--- src/rtl/yubex_la_pkg.sv ---
// Shared encodings for the multi-channel logic analyzer: FSM states and trigger modes.
package yubex_la_pkg;

  typedef enum logic [1:0] {
    ST_IDLE    = 2'b00,
    ST_ARMED   = 2'b01,
    ST_CAPTURE = 2'b10,
    ST_DONE    = 2'b11
  } la_state_e;

  localparam logic [1:0] TRIG_IMMEDIATE = 2'b00;
  localparam logic [1:0] TRIG_RISING    = 2'b01;
  localparam logic [1:0] TRIG_FALLING   = 2'b10;
  localparam logic [1:0] TRIG_ANY       = 2'b11;

endpackage

--- src/rtl/yubex_edge_stretch.sv ---
// Stretches a one-cycle edge strobe into a flag that stays high for HOLD_CYCLES cycles.
module yubex_edge_stretch #(
  parameter int HOLD_CYCLES = 200
) (
  input  logic clk,
  input  logic rst,
  input  logic edge_i,
  output logic flag_o
);

  localparam int CNT_W = $clog2(HOLD_CYCLES + 1);

  logic [CNT_W-1:0] cnt_q, cnt_d;

  always_comb begin
    // NOTE: default first so every path assigns cnt_d and no latch is inferred.
    cnt_d = cnt_q;
    if (edge_i) begin
      cnt_d = CNT_W'(HOLD_CYCLES);
    end else if (cnt_q != '0) begin
      cnt_d = cnt_q - CNT_W'(1);
    end
  end

  // NOTE: state registers use non-blocking assignments so all flops update together.
  always_ff @(posedge clk or posedge rst) begin
    if (rst) cnt_q <= '0;
    else     cnt_q <= cnt_d;
  end

  assign flag_o = (cnt_q != '0);

endmodule

--- src/rtl/yubex_multi_logic_analyzer.sv ---
// Multi-channel logic analyzer: synchronised levels, stretched edge flags and a
// triggered DEPTH-word capture buffer read out one word per request.
module yubex_multi_logic_analyzer
  import yubex_la_pkg::*;
#(
  parameter int CHANNELS    = 4,
  parameter int SYNC_STAGES = 2,
  parameter int HOLD_CYCLES = 200,
  parameter int DEPTH       = 16,
  localparam int SEL_W      = (CHANNELS > 1) ? $clog2(CHANNELS) : 1
) (
  input  logic                clk,
  input  logic                rst,
  input  logic [CHANNELS-1:0] data_in,
  input  logic                arm,
  input  logic [SEL_W-1:0]    trig_sel,
  input  logic [1:0]          trig_mode,
  input  logic                rd_req,
  output logic [CHANNELS-1:0] level_out,
  output logic [CHANNELS-1:0] rise_flag,
  output logic [CHANNELS-1:0] fall_flag,
  output logic [1:0]          state_out,
  output logic [CHANNELS-1:0] rd_data,
  output logic                rd_valid
);

  localparam int PTR_W = $clog2(DEPTH);
  localparam int PAD_W = 1 << SEL_W;
  localparam logic [PTR_W-1:0] LAST_PTR = PTR_W'(DEPTH - 1);

  logic [CHANNELS-1:0] sync_q [SYNC_STAGES];
  logic [CHANNELS-1:0] prev_q, s, rise, fall;

  always_ff @(posedge clk or posedge rst) begin
    if (rst) begin
      for (int i = 0; i < SYNC_STAGES; i++) sync_q[i] <= '0;
      prev_q <= '0;
    end else begin
      sync_q[0] <= data_in;
      for (int i = 1; i < SYNC_STAGES; i++) sync_q[i] <= sync_q[i-1];
      prev_q <= s;
    end
  end

  assign s    = sync_q[SYNC_STAGES-1];
  assign rise = s & ~prev_q;
  assign fall = ~s & prev_q;

  for (genvar c = 0; c < CHANNELS; c++) begin : g_ch
    yubex_edge_stretch #(.HOLD_CYCLES(HOLD_CYCLES)) u_rise (
      .clk(clk), .rst(rst), .edge_i(rise[c]), .flag_o(rise_flag[c])
    );
    yubex_edge_stretch #(.HOLD_CYCLES(HOLD_CYCLES)) u_fall (
      .clk(clk), .rst(rst), .edge_i(fall[c]), .flag_o(fall_flag[c])
    );
  end

  // Zero-padding to a power of two makes out-of-range selects read as "no edge".
  logic [PAD_W-1:0] rise_pad, fall_pad;
  logic             trig_hit;

  assign rise_pad = PAD_W'(rise);
  assign fall_pad = PAD_W'(fall);

  always_comb begin
    case (trig_mode)
      TRIG_IMMEDIATE: trig_hit = 1'b1;
      TRIG_RISING:    trig_hit = rise_pad[trig_sel];
      TRIG_FALLING:   trig_hit = fall_pad[trig_sel];
      default:        trig_hit = rise_pad[trig_sel] | fall_pad[trig_sel];
    endcase
  end

  la_state_e        state_q, state_d;
  logic [PTR_W-1:0] wr_ptr_q, wr_ptr_d, rd_ptr_q, rd_ptr_d, wr_addr;
  logic             wr_en;

  always_comb begin
    state_d  = state_q;
    wr_ptr_d = wr_ptr_q;
    rd_ptr_d = rd_ptr_q;
    wr_en    = 1'b0;
    wr_addr  = wr_ptr_q;
    case (state_q)
      ST_IDLE: if (arm) state_d = ST_ARMED;
      ST_ARMED: begin
        if (trig_hit) begin
          wr_en    = 1'b1;
          wr_addr  = '0;
          wr_ptr_d = PTR_W'(1);
          state_d  = ST_CAPTURE;
        end
      end
      ST_CAPTURE: begin
        wr_en = 1'b1;
        if (wr_ptr_q == LAST_PTR) begin
          wr_ptr_d = '0;
          state_d  = ST_DONE;
        end else begin
          wr_ptr_d = wr_ptr_q + PTR_W'(1);
        end
      end
      ST_DONE: begin
        // Re-arming takes priority over a read in the same cycle.
        if (arm) begin
          rd_ptr_d = '0;
          state_d  = ST_ARMED;
        end else if (rd_req) begin
          if (rd_ptr_q == LAST_PTR) begin
            rd_ptr_d = '0;
            state_d  = ST_IDLE;
          end else begin
            rd_ptr_d = rd_ptr_q + PTR_W'(1);
          end
        end
      end
      default: state_d = ST_IDLE;
    endcase
  end

  always_ff @(posedge clk or posedge rst) begin
    if (rst) begin
      state_q  <= ST_IDLE;
      wr_ptr_q <= '0;
      rd_ptr_q <= '0;
    end else begin
      state_q  <= state_d;
      wr_ptr_q <= wr_ptr_d;
      rd_ptr_q <= rd_ptr_d;
    end
  end

  // NOTE: the capture buffer is deliberately not reset; every word is rewritten before
  // DONE exposes it, and a reset-free array can map onto plain RAM.
  logic [CHANNELS-1:0] mem_q [DEPTH];

  always_ff @(posedge clk) begin
    if (wr_en) mem_q[wr_addr] <= s;
  end

  assign level_out = s;
  assign state_out = state_q;
  assign rd_valid  = (state_q == ST_DONE);
  assign rd_data   = rd_valid ? mem_q[rd_ptr_q] : '0;

endmodule

--- config.mk ---
export PLATFORM = asap7
export DESIGN_NAME = yubex_multi_logic_analyzer
export DESIGN_NICKNAME = d
export VERILOG_FILES = /design/src/rtl/yubex_la_pkg.sv /design/src/rtl/yubex_edge_stretch.sv /design/src/rtl/yubex_multi_logic_analyzer.sv
export SDC_FILE = /design/constraint.sdc
export NUM_CORES = 1
export LEC_CHECK = 0
export ABC_AREA = 0
export BUFFER_PORTS_ARGS = -buffer_cell BUFx2_ASAP7_75t_R
export CORE_AREA = 1.5 1.5 21.2 21.4
export CORNER = TC
export CTS_CLUSTER_DIAMETER = 8
export DETAILED_ROUTE_END_ITERATION = 12
export DIE_AREA = 0 0 22.7 22.9
export PLACE_DENSITY = 0.42
export SLEW_MARGIN = 5
export SYNTH_ARGS = -nofsm -noshare
export SYNTH_HDL_FRONTEND = slang
export SYNTH_SLANG_ARGS = --single-unit
export TNS_END_PERCENT = 100
--- constraint.sdc ---
# times in ps, capacitances in fF
create_clock -name clk -period 388 [get_ports clk]
set_input_delay 38.8 -clock clk [delete_from_list [all_inputs] [get_ports clk]]
set_output_delay 38.8 -clock clk [all_outputs]
set_load 10 [all_outputs]
Word-level counts from Yosys, hierarchy flattened. Memory sizes are Yosys's and may differ from the RTL's. Cells that the tools add are included.

Word-level logic and storage cells: 107. Memory bits (writable): 64. Bits in registers: 86. Output and inout port bits: 19. Memories: 1. Input port bits: 12.

Multiplexer cells: 41. Magnitude comparators: 1. Reduce and logical (&&, ||, !) cells: 23. $add $sub $neg: 10. Bitwise gates (word level): 5. Equality and inequality tests: 12.

Memories: mem_q (depth 16, bits a word 4, read ports 1, clocked after Yosys merged registers in 0, write ports 1, RTL line yubex_multi_logic_analyzer.sv:135) `logic [CHANNELS-1:0] mem_q [DEPTH];`.

Operators with widths (count): $mux W8 (16); $reduce_bool A8 Y1 (8); $sub A8 B1 Y8 const B (8); $mux W4 (8); $reduce_bool A2 Y1 (10); $mux W2 (6); $add A4 B1 Y4 const B (2); $and A4 B4 Y4 (2); $eq A4 B4 Y1 const B (2); $not A4 Y4 (2); $pmux W2 S4 (1); $pmux W4 S2 (1); $eq A2 B2 Y1 const B (3); $ne A2 B2 Y1 const B (3); $mux W1 (5); $reduce_and A5 Y1 (1); $bmux W1 S2 (2); $eq A2 B1 Y1 const B (2); $logic_not A2 Y1 (2); $reduce_and A2 Y1 (2); $lt A2 B3 Y1 const B (1); $ne A3 B2 Y1 const B (1); $ne A3 B3 Y1 const B (1); $pmux W1 S3 (1); 2 further kinds (2).

Depth between registers and ports, before layout. Gate-level depths: netlist of run 1.

Word-level depth: 10. Mapped depth: 8. Depth with buffers taken out: 6.

Modules after synthesis. Synthesis of run 1 repeated with hierarchy kept, for this count alone.

Cell total of the unflattened synthesis: 825. Area total of the unflattened synthesis: 113.432 sq um.

Modules (own cells, without submodules): yubex_multi_logic_analyzer (times used 1, area each 63.394 sq um, cells an instance 489, seq. area each 27.002 sq um); yubex_edge_stretch (times used 8, area each 6.255 sq um, cells an instance 42, seq. area each 3.033 sq um).

Worst setup path after synthesis of run 1. OpenSTA, ideal clock, no wires.

Path type: register to output. Start: register rd_ptr_q[0]. End: output rd_data[2]. Buffers on the path: 2. Stages on the path, launching flop included: 8. Arrival time: 268.2 ps. Slack: 81.0 ps. Required time: 349.2 ps. Cell sequence: DFFASRHQNx1 -> BUFx2 -> BUFx3 -> NAND2x1 -> OA211x2 -> OR3x1 -> OA211x2 -> OA21x2.

Cells in the longest elaborated chain, start to end: 2.

RTL lines: from (decl) (RTL line yubex_multi_logic_analyzer.sv:75) `logic [PTR_W-1:0] wr_ptr_q, wr_ptr_d, rd_ptr_q, rd_ptr_d, wr_addr;`; from (signal assigned) (RTL line yubex_multi_logic_analyzer.sv:129) `rd_ptr_q <= rd_ptr_d;`; $mem_v2 Z16 W4; $mux W4 (RTL line yubex_multi_logic_analyzer.sv:144) `assign rd_data = rd_valid ? mem_q[rd_ptr_q] : '0;`; to (decl) (RTL line yubex_multi_logic_analyzer.sv:23) `output logic [CHANNELS-1:0] rd_data,`.

No other way between the ends.

Final worst setup path of run 1. Ends and elaborated chain as after synthesis.

==> impl_metrics.tcl, run 1 <==
set metrics [dict create \
    dp.final_hpwl_mm 1.58 \
    synth.yosys.seq_area_share_pct 47.9 \
    dr_total_vias 7001 \
    insertedDiodeCount 0 \
    clock_tree.htree_level_count 4 \
    critical_path.startpoint "rd_ptr_q[0]$_DFFE_PP0P_" \
    finish.cell_count_without_fillers 1066 \
    placedCellCount 1001 \
    utilization_pct 32.0 \
    dp_slack_ps 62.8 \
    floorplan.die.height_um 22.9 \
    drt-vias-per-instance 6.57 \
    place.port_buffers 30 \
    placement_rows 73 \
    maxClockFrequency_mhz 2520 \
    clk_tree_root_cell "BUFx4" \
    final.fill_count 1877 \
    synth_area_leader "DFFASRHQNx1" \
    ant_nets 0 \
    synth_warnings 1 \
    min_period_ps 396 \
    tritoncts_buffers 17 \
    leak_pwr_nw 97.6 \
    failed_checks "negative setup slack" \
    critical_path.max_fanout 7 \
    dr.first_iter.drc_count 151 \
    gp_congestion 0.530 \
    drive_gt1_share_pct 32.1 \
    regArea_um2 51.3 \
    wl_m3_mm 1.05 \
    timing.critical_path.to_type "output port" \
    synth.top_cells.by_area "DFFASRHQNx1 (30%), DFFHQNx1 (17%), NAND2x1 (8.5%)" \
    r2r_cells 6 \
    m2Wirelength_mm 1.07 \
    die_w_um 22.7 \
    timing.final.hold_violations 0 \
    clk-insertion-delay-late_ps 87 \
    initial_standard_cell_utilization_of_the_core_pct 27.6 \
    synthesis.instances 764 \
    core_area_um2 387 \
    slew_viol_final 0 \
    run_status "finished with violations" \
    cp.required_ps 349 \
    arrival_ps 357 \
    timing.final.crit_share_pct 102 \
    post_synth_num_cell_types 34 \
    grt_pass1_wl_mm 3.49 \
    crit-reg2reg-launch "state_out[1]$_DFFE_PP0P_" \
    area_of_the_multi_input_gates_um2 48.7 \
    drt-wirelength-per-cell_um 2.13 \
    vdd_ir_drop_max_uv 3180 \
    grt_pass1_vias 6372 \
    post-route-worst-setup-slack_ps -8.28 \
    maxCapViolations 0 \
    total_cell_area_at_the_placement_stage_um2 115 \
    yosys_register_bits 150 \
    routed-wl-m4_um 89 \
    worst_margin_slew_ps 170 \
    total_power_mw 2.07 \
    fp.dieArea_um2 520 \
    clkSinkCount 150 \
    skew_ps 6.07 \
    setup_viol_count_final 4 \
    netlist_area_um2 107 \
    routed_wirelength_mm 2.27 \
    clock_tree.buffer_depth 2 \
    pwr_density_cell_nw_per_um2 16700 \
    min_path_type "in2async" \
    area_delta_synth_final_pct 15.7 \
    synth_area_per_cell_um2 0.140 \
    grt_start_max_net_pins 48 \
    clk_transition_reported_paths_ps 17 \
    drt_pass1_iterations 4 \
    finish.net_count 919 \
    grt_setup_unrepaired "true" \
    num_io_pins 31 \
    design_area_um2 124 \
    critical_path.startpoint_type "flip-flop" \
    yosysTopAreaCellShare_pct 30.5 \
    detail_route.drc_violations 0 \
    grt-ovfl-total 0 \
    timing_worst_setup_path_type "reg2out" \
    cts_tree "done" \
    slew-limit-headroom_pct 47.0 \
    global_route.usage.total_pct 5.38 \
]
==> cells by family after synthesis <==
logic type	Yosys count	share of synthesized area, %
AOI/OAI and AO/OA	206	20.7
xor gates and xnor gates	12	1.80
buffers and inverters	122	6.58
DFF	150	47.9
other	1	0.0409
and+or+nand+nor	273	23.0
==> sequential cells by signal, indices dropped and copies added (netlist names) <==
signal	cells
mem_q	64
g_ch.u_fall.cnt_q	32
g_ch.u_rise.cnt_q	32
level_out	4
prev_q	4
rd_ptr_q	4
sync_q	4
wr_ptr_q	4
state_out	2
==> critical path, cell delays in order, from the launching register on <==
cell         delay (ps)
DFFASRHQNx1          59
BUFx6f               27
BUFx12f              21
NAND2x1               8
OA211x2              36
OR3x1                28
OA211x2              39
OA21x2               26
BUFx6f               23
==> routing by layer <==
layer | up-vias | part of all wire [%] | global-route usage, %
M6 | 0 | 0 | 0
M1 | 2770 | - | -
M4 | 39 | 3.9 | 1.41
M5 | 0 | 2.5 | 1.65
M2 | 3995 | 47 | 13.4
M7 | - | 0 | 0
M3 | 197 | 46 | 10.0
==> layout make-up <==
type | instances | area share (%)
flip-flops and latches | 150 | 41.4
multi-input cells | 491 | 39.3
repair buffers | 78 | 5.72
well taps | 146 | 3.44
clock buffers | 22 | 3.34
tie cells | 86 | 3.04
inverters | 83 | 3.01
clock inverters | 10 | 0.730
==> synthesized netlist by cell type, drive strengths merged <==
| cell | instances |
|---|---|
| NAND2 | 104 |
| DFFASRHQN | 86 |
| INV | 83 |
| OA21 | 81 |
| AND3 | 64 |
| DFFHQN | 64 |
| OA211 | 40 |
| BUF | 39 |
| AND2 | 33 |
| AO21 | 33 |
| OR3 | 28 |
| AOI21 | 26 |
| NOR2 | 23 |
| OAI21 | 18 |
| XNOR2 | 12 |
| AND4 | 9 |
| AND5 | 5 |
| AO221 | 4 |
| NAND3 | 3 |
| OR2 | 3 |
| AO22 | 1 |
| AO33 | 1 |
| AOI22 | 1 |
| OA31 | 1 |
| OR4 | 1 |
| TIEHI | 1 |
==> path summary, 6_finish.rpt <==
| kind | slack [ps] | to |
|---|---|---|
| worst max-delay path | -8 | rd_data[2] |
| worst min register to register | 48 | level_out[3]$_DFF_PP0_ |
| max in group asynchronous | 273 | sync_q[5]$_DFF_PP0_ |
| worst max register to register | 68 | mem_q[10][2]$_DFFE_PP_ |
| worst min-delay path | 5 | g_ch[0].u_fall.cnt_q[1]$_DFFE_PP0P_ |
| min in group clk | 12 | state_out[1]$_DFFE_PP0P_ |
==> per-stage QoR <==
| stage | hold WS (ps) | setup TNS (ps) |
|---|---|---|
| 2_1_floorplan | 28.4 | 0 |
| 3_3_place_gp | 44.2 | 0 |
| 3_5_place_dp | 44.3 | 0 |
| 4_1_cts | 6.80 | -41.2 |
| 5_1_grt | 1.46 | -90.7 |
| 6_report | 4.57 | -29.3 |
==> power breakdown <==
part           switching [mW]  internal, mW  total [mW]
Clock                   0.194         0.231       0.425
Combinational           0.379         0.430       0.809
Sequential              0.138         0.698       0.836
Total                   0.711          1.36        2.07
==> repair_timing <==
item | CTS | global route
endpoints found under the hold margin | 55 | 0
hold buffers | 23 | 0
pin swaps | 7 | 3
resized for setup | 25 | 1
gates cloned | 5 | 0
setup endpoints to repair | 5 | 6
setup buffers | 2 | 3
==> layout by cell type (no fill, tap or decap), drive strengths merged <==
master / count
AND2: 33
AND3: 64
AND4: 9
AND5: 5
AO21: 33
AO22: 1
AO221: 4
AO33: 1
AOI21: 26
AOI22: 1
BUF: 100
DFFASRHQN: 86
DFFHQN: 64
INV: 93
NAND2: 104
NAND3: 3
NOR2: 23
OA21: 81
OA211: 40
OA31: 1
OAI21: 18
OR2: 3
OR3: 28
OR4: 1
TIEHI: 86
XNOR2: 12
No activity file was read; power rests on OpenSTA's default activity.
==> run 2, diff against run 1 <==
--- a/config.mk
+++ b/config.mk
@@ -13,6 +13,7 @@
 export DETAILED_ROUTE_END_ITERATION = 12
 export DIE_AREA = 0 0 22.7 22.9
 export PLACE_DENSITY = 0.42
+export SKIP_CTS_REPAIR_TIMING = 1
 export SLEW_MARGIN = 5
 export SYNTH_ARGS = -nofsm -noshare
 export SYNTH_HDL_FRONTEND = slang
==> constraint.sdc (replaced) <==
# times in ps, capacitances in fF
create_clock -name clk -period 403 [get_ports clk]
set_input_delay 40.3 -clock clk [delete_from_list [all_inputs] [get_ports clk]]
set_output_delay 40.3 -clock clk [all_outputs]
set_load 10 [all_outputs]
==> impl_metrics.tcl, run 2 (synthesized netlist as in run 1, its figures left out) <==
set metrics [dict create \
    run_status "complete, no violations" \
    clk_tree_root_cell "BUFx4" \
    final.fill_count 1895 \
    floorplan.die.height_um 22.9 \
    grt-ovfl-total 0 \
    drt-vias-per-instance 6.69 \
    min_period_ps 403 \
    leak_pwr_nw 97.9 \
    timing_worst_setup_path_type "reg2out" \
    global_route.usage.total_pct 5.29 \
    fin_setup_tns_ps 0 \
    finish.net_count 915 \
    top_register "mem_q" \
    largest_reg_flops 64 \
    most_used_cells_in_the_layout_excluding_fill_and_tap_cells "NAND2x1 (103), DFFASRHQNx1 (86), TIEHIx1 (86), OA21x2 (81), INVx1 (76)" \
    wl_m3_mm 1.09 \
    timing.final.hold_violations 0 \
    detail_route.drc_violations 0 \
    worst_hold_slack_ps 5.94 \
    maxCapViolations 0 \
    dr_total_vias 7101 \
    core_area_um2 387 \
    cts_tree "done" \
    drive_gt1_share_pct 32.0 \
    min_path_type "in2reg" \
    insertedDiodeCount 0 \
    clkSinkCount 150 \
    grt_start_max_net_pins 44 \
    place.port_buffers 30 \
    initial_standard_cell_utilization_of_the_core_pct 27.6 \
    drt_pass1_iterations 3 \
    slew_viol_final 0 \
    die_w_um 22.7 \
    routed_wirelength_mm 2.28 \
    placement_rows 73 \
    dp.final_hpwl_mm 1.57 \
    tritoncts_buffers 17 \
    timing.critical_path.to_type "output port" \
    area_delta_synth_final_pct 15.6 \
    pwr_density_cell_nw_per_um2 16100 \
    grt_setup_unrepaired "true" \
    placedCellCount 1001 \
    clk-insertion-delay-late_ps 87 \
    dr.first_iter.drc_count 171 \
    total_power_mw 1.99 \
    fp.dieArea_um2 520 \
    drt-wirelength-per-cell_um 2.15 \
    critical_path.max_fanout 5 \
    largest_registers "mem_q (64), g_ch.u_fall.cnt_q (32), g_ch.u_rise.cnt_q (32)" \
    critical_path.startpoint_type "flip-flop" \
    skew_ps 5.99 \
    clk_transition_reported_paths_ps 16 \
    vdd_ir_drop_max_uv 3230 \
    clock_tree.buffer_depth 2 \
    gp_congestion 0.539 \
    m2Wirelength_mm 1.06 \
    routed-wl-m4_um 100 \
    ant_nets 0 \
    num_io_pins 31 \
    most_common_cell_after_layout_fill_and_taps_aside "NAND2x1" \
    maxClockFrequency_mhz 2480 \
    arrival_ps 362 \
    grt_pass1_wl_mm 3.45 \
    slew-limit-headroom_pct 52.3 \
    clock_tree.htree_level_count 4 \
    setup_viol_count_final 0 \
    timing.final.crit_share_pct 99.9 \
    finish.cell_count_without_fillers 1062 \
    grt_pass1_vias 6207 \
    worst_margin_slew_ps 153 \
    cp.required_ps 363 \
]
[run 2: power by group]
group | switching, mW | internal [mW]
registers | 0.138 | 0.672
clock network | 0.182 | 0.208
logic | 0.364 | 0.425
[run 2: critical path, cell delays in order (launching register included)]
cell and delay [ps]:
DFFASRHQNx1 66, BUFx6f 28, BUFx4 33, NAND2x1 9
OA211x2 37, OR3x1 31, AND3x1 18, OA21x2 26
BUFx6f 24
[run 2: final cells by class]
type	instances	area, um^2	area share, %
multi-input combinational	491	48.8	39.4
inverter	83	3.76	3.04
clock inverter	10	0.889	0.719
sequential	150	51.3	41.4
tie	86	3.76	3.04
timing repair buffer	74	7.10	5.74
clock buffer	22	3.91	3.16
tap	146	4.26	3.44
[run 2: worst paths after layout]
kind / start / to / slack, ps / depth (start not counted)
min reg2reg: sync_q[7]$_DFF_PP0_ / level_out[3]$_DFF_PP0_ / 46 / 1
max: rd_ptr_q[0]$_DFFE_PP0P_ / rd_data[1] / 0.3 / 8
min: data_in[1] / sync_q[5]$_DFF_PP0_ / 6 / 4
max reg2reg: state_out[1]$_DFFE_PP0P_ / mem_q[10][2]$_DFFE_PP_ / 86 / 6
min in group asynchronous: rst / g_ch[2].u_rise.cnt_q[3]$_DFFE_PP0P_ / 12 / 4
max in group asynchronous: rst / g_ch[0].u_rise.cnt_q[0]$_DFFE_PP0P_ / 275 / 5
[run 2: through the flow]
step                      setup WS, ps  utilization, %  area (um^2)
final                            0.325            31.9          124
after global routing             -13.9            31.9          124
after CTS                        -25.4            31.0          120
after detailed placement          69.7            29.8          115
after global placement            71.4            29.8          115
after floorplan                   94.5               -          111
[run 2: metal layers]
layer / vias up / share of wire [%] / track usage, %
M3: 187 / 48 / 10.0
M7: - / 0 / 0
M4: 36 / 4.4 / 1.72
M2: 4116 / 46 / 13.0
M5: 0 / 1.4 / 1.13
M6: 0 / 0 / 0
M1: 2762 / - / -
==> run 3, diff against run 2 <==
--- a/config.mk
+++ b/config.mk
@@ -12,6 +12,7 @@
 export CTS_CLUSTER_DIAMETER = 8
 export DETAILED_ROUTE_END_ITERATION = 12
 export DIE_AREA = 0 0 22.7 22.9
+export MAX_ROUTING_LAYER = M5
 export PLACE_DENSITY = 0.42
 export SKIP_CTS_REPAIR_TIMING = 1
 export SLEW_MARGIN = 5
==> impl_metrics.tcl, run 3 (synthesized netlist as in run 1, its figures left out) <==
set metrics [dict create \
    run_status "finished with violations" \
    failed_checks "negative setup slack" \
    critical_path.startpoint_type "flip-flop" \
    placement_rows 73 \
    clkSinkCount 150 \
    crit-reg2reg-launch "state_out[1]$_DFFE_PP0P_" \
    drt-wirelength-per-cell_um 2.13 \
    vdd_ir_drop_max_uv 3430 \
    gp_congestion 0.587 \
    worst_margin_slew_ps 145 \
    power_switching_share_pct 34.3 \
    setup_viol_count_final 4 \
    tritoncts_buffers 17 \
    design_area_um2 125 \
    net-switching-power_mw 0.691 \
    largest_reg_flops 64 \
    timing.final.crit_share_pct 101 \
    final.fill_count 1866 \
    place.port_buffers 30 \
    largest_registers "mem_q (64), g_ch.u_fall.cnt_q (32), g_ch.u_rise.cnt_q (32)" \
    initial_standard_cell_utilization_of_the_core_pct 27.6 \
    min_path_type "in2reg" \
    critical_path.startpoint "rd_ptr_q[0]$_DFFE_PP0P_" \
    timing.final.hold_violations 0 \
    grt_pass1_vias 6142 \
    finish.net_count 921 \
    fin_setup_tns_ps -8.69 \
    grt_setup_unrepaired "true" \
    dp_slack_ps 61.5 \
    min_period_ps 406 \
    cp.required_ps 363 \
    clk_transition_reported_paths_ps 17 \
    dp.final_hpwl_mm 1.57 \
    p_int_mw 1.33 \
    die_w_um 22.7 \
    maxClockFrequency_mhz 2460 \
    skew_ps 5.77 \
    clock_tree.htree_level_count 4 \
    p_clk_share_pct 21.0 \
    maxCapViolations 0 \
    critical_path.endpoint "rd_data[1]" \
    rr_endpoint "mem_q[8][3]$_DFFE_PP_" \
    timing_worst_setup_path_type "reg2out" \
    slew_viol_final 0 \
    floorplan.die.height_um 22.9 \
    placedCellCount 1001 \
    total_cell_area_at_the_placement_stage_um2 115 \
    grt_pass1_wl_mm 3.41 \
    slew-limit-headroom_pct 54.6 \
    clk_tree_root_cell "BUFx4" \
    global_route.usage.total_pct 6.85 \
    critical_path.max_fanout 12 \
    ff2ff_setup_slack_ps 88 \
    post-route-worst-setup-slack_ps -3.13 \
    most_common_cell_after_layout_fill_and_taps_aside "NAND2x1" \
    combinational_power_share_pct 38.8 \
    drt-vias-per-instance 6.54 \
    cts_tree "done" \
    grt_start_max_net_pins 44 \
    pwr_density_cell_nw_per_um2 16200 \
    timing.critical_path.to_type "output port" \
    drive_gt1_share_pct 32.3 \
    leak_pwr_nw 98.6 \
    arrival_ps 366 \
    worst_hold_slack_ps 6.48 \
    drt_pass1_iterations 4 \
    core_area_um2 387 \
    r2r_cells 6 \
    dr_total_vias 6988 \
    insertedDiodeCount 0 \
    power.share.sequential_pct 40.2 \
    dr.first_iter.drc_count 159 \
    top_register "mem_q" \
    total_power_mw 2.02 \
    area_delta_synth_final_pct 16.5 \
    fp.dieArea_um2 520 \
    clk-insertion-delay-late_ps 87 \
    detail_route.drc_violations 0 \
    clock_tree.buffer_depth 2 \
    ant_nets 0 \
    routed_wirelength_mm 2.28 \
    most_used_cells_in_the_layout_excluding_fill_and_tap_cells "NAND2x1 (104), DFFASRHQNx1 (86), TIEHIx1 (86), OA21x2 (81), INVx1 (76)" \
    grt-ovfl-total 0 \
    finish.cell_count_without_fillers 1068 \
    num_io_pins 31 \
    utilization_pct 32.2 \
]
## run 3: changes by cell type in the layout (fill, tap and decap cells not counted), sizes merged
cell     delta
BUF         +5
CKINVDC     +2
INV         -1
## run 3: worst max-delay path, cell delays in order, from the launching register on
cell and delay (ps):
DFFASRHQNx1 74, BUFx10 35, BUFx6f 23, NAND2x1 8, OA211x2 36, OR3x1 32
AND3x1 18, OA21x2 25, BUFx6f 23
## run 3: final cells by class
| class | instances | area [um^2] | share of cell area (%) |
|---|---|---|---|
| clock inverter | 11 | 1.46 | 1.17 |
| clock buffer | 21 | 4.20 | 3.37 |
| inverter | 83 | 3.75 | 3.00 |
| multi-input combinational | 491 | 48.7 | 39.1 |
| tie | 86 | 3.76 | 3.02 |
| tap | 146 | 4.26 | 3.41 |
| sequential | 150 | 51.3 | 41.1 |
| timing repair buffer | 80 | 7.29 | 5.85 |
## run 3: worst min-delay path by stage
| stage | start | to | slack (ps) | cells after the start |
|---|---|---|---|---|
| after global routing | data_in[3] | sync_q[7]$_DFF_PP0_ | 0.5 | 4 |
| after floorplan | data_in[0] | sync_q[4]$_DFF_PP0_ | 30 | 0 |
| final | data_in[3] | sync_q[7]$_DFF_PP0_ | 6 | 4 |
| after global placement | data_in[1] | sync_q[5]$_DFF_PP0_ | 46 | 1 |
| after detailed placement | data_in[2] | sync_q[6]$_DFF_PP0_ | 46 | 1 |
| after CTS | data_in[2] | sync_q[6]$_DFF_PP0_ | -50 | 1 |
## run 3: layer usage
metal  global-route usage, %  vias to the layer above  routed length [um]
M7                         -                        -                   0
M6                         -                        0                   0
M5                      1.20                        0                  44
M4                      1.57                       40                  87
M3                      9.74                      176                1060
M2                      13.3                     3998                1090
M1                         -                     2774                   -
## run 3: power groups by stage
stage / clock, mW / combinational, mW / sequential [mW]
final: 0.423 / 0.783 / 0.810
after global routing: 0.447 / 0.822 / 0.823
after CTS: 0.433 / 0.722 / 0.811
after detailed placement: 0 / 0.722 / 0.820
after global placement: 0 / 0.720 / 0.824
after floorplan: 0 / 0.666 / 0.794
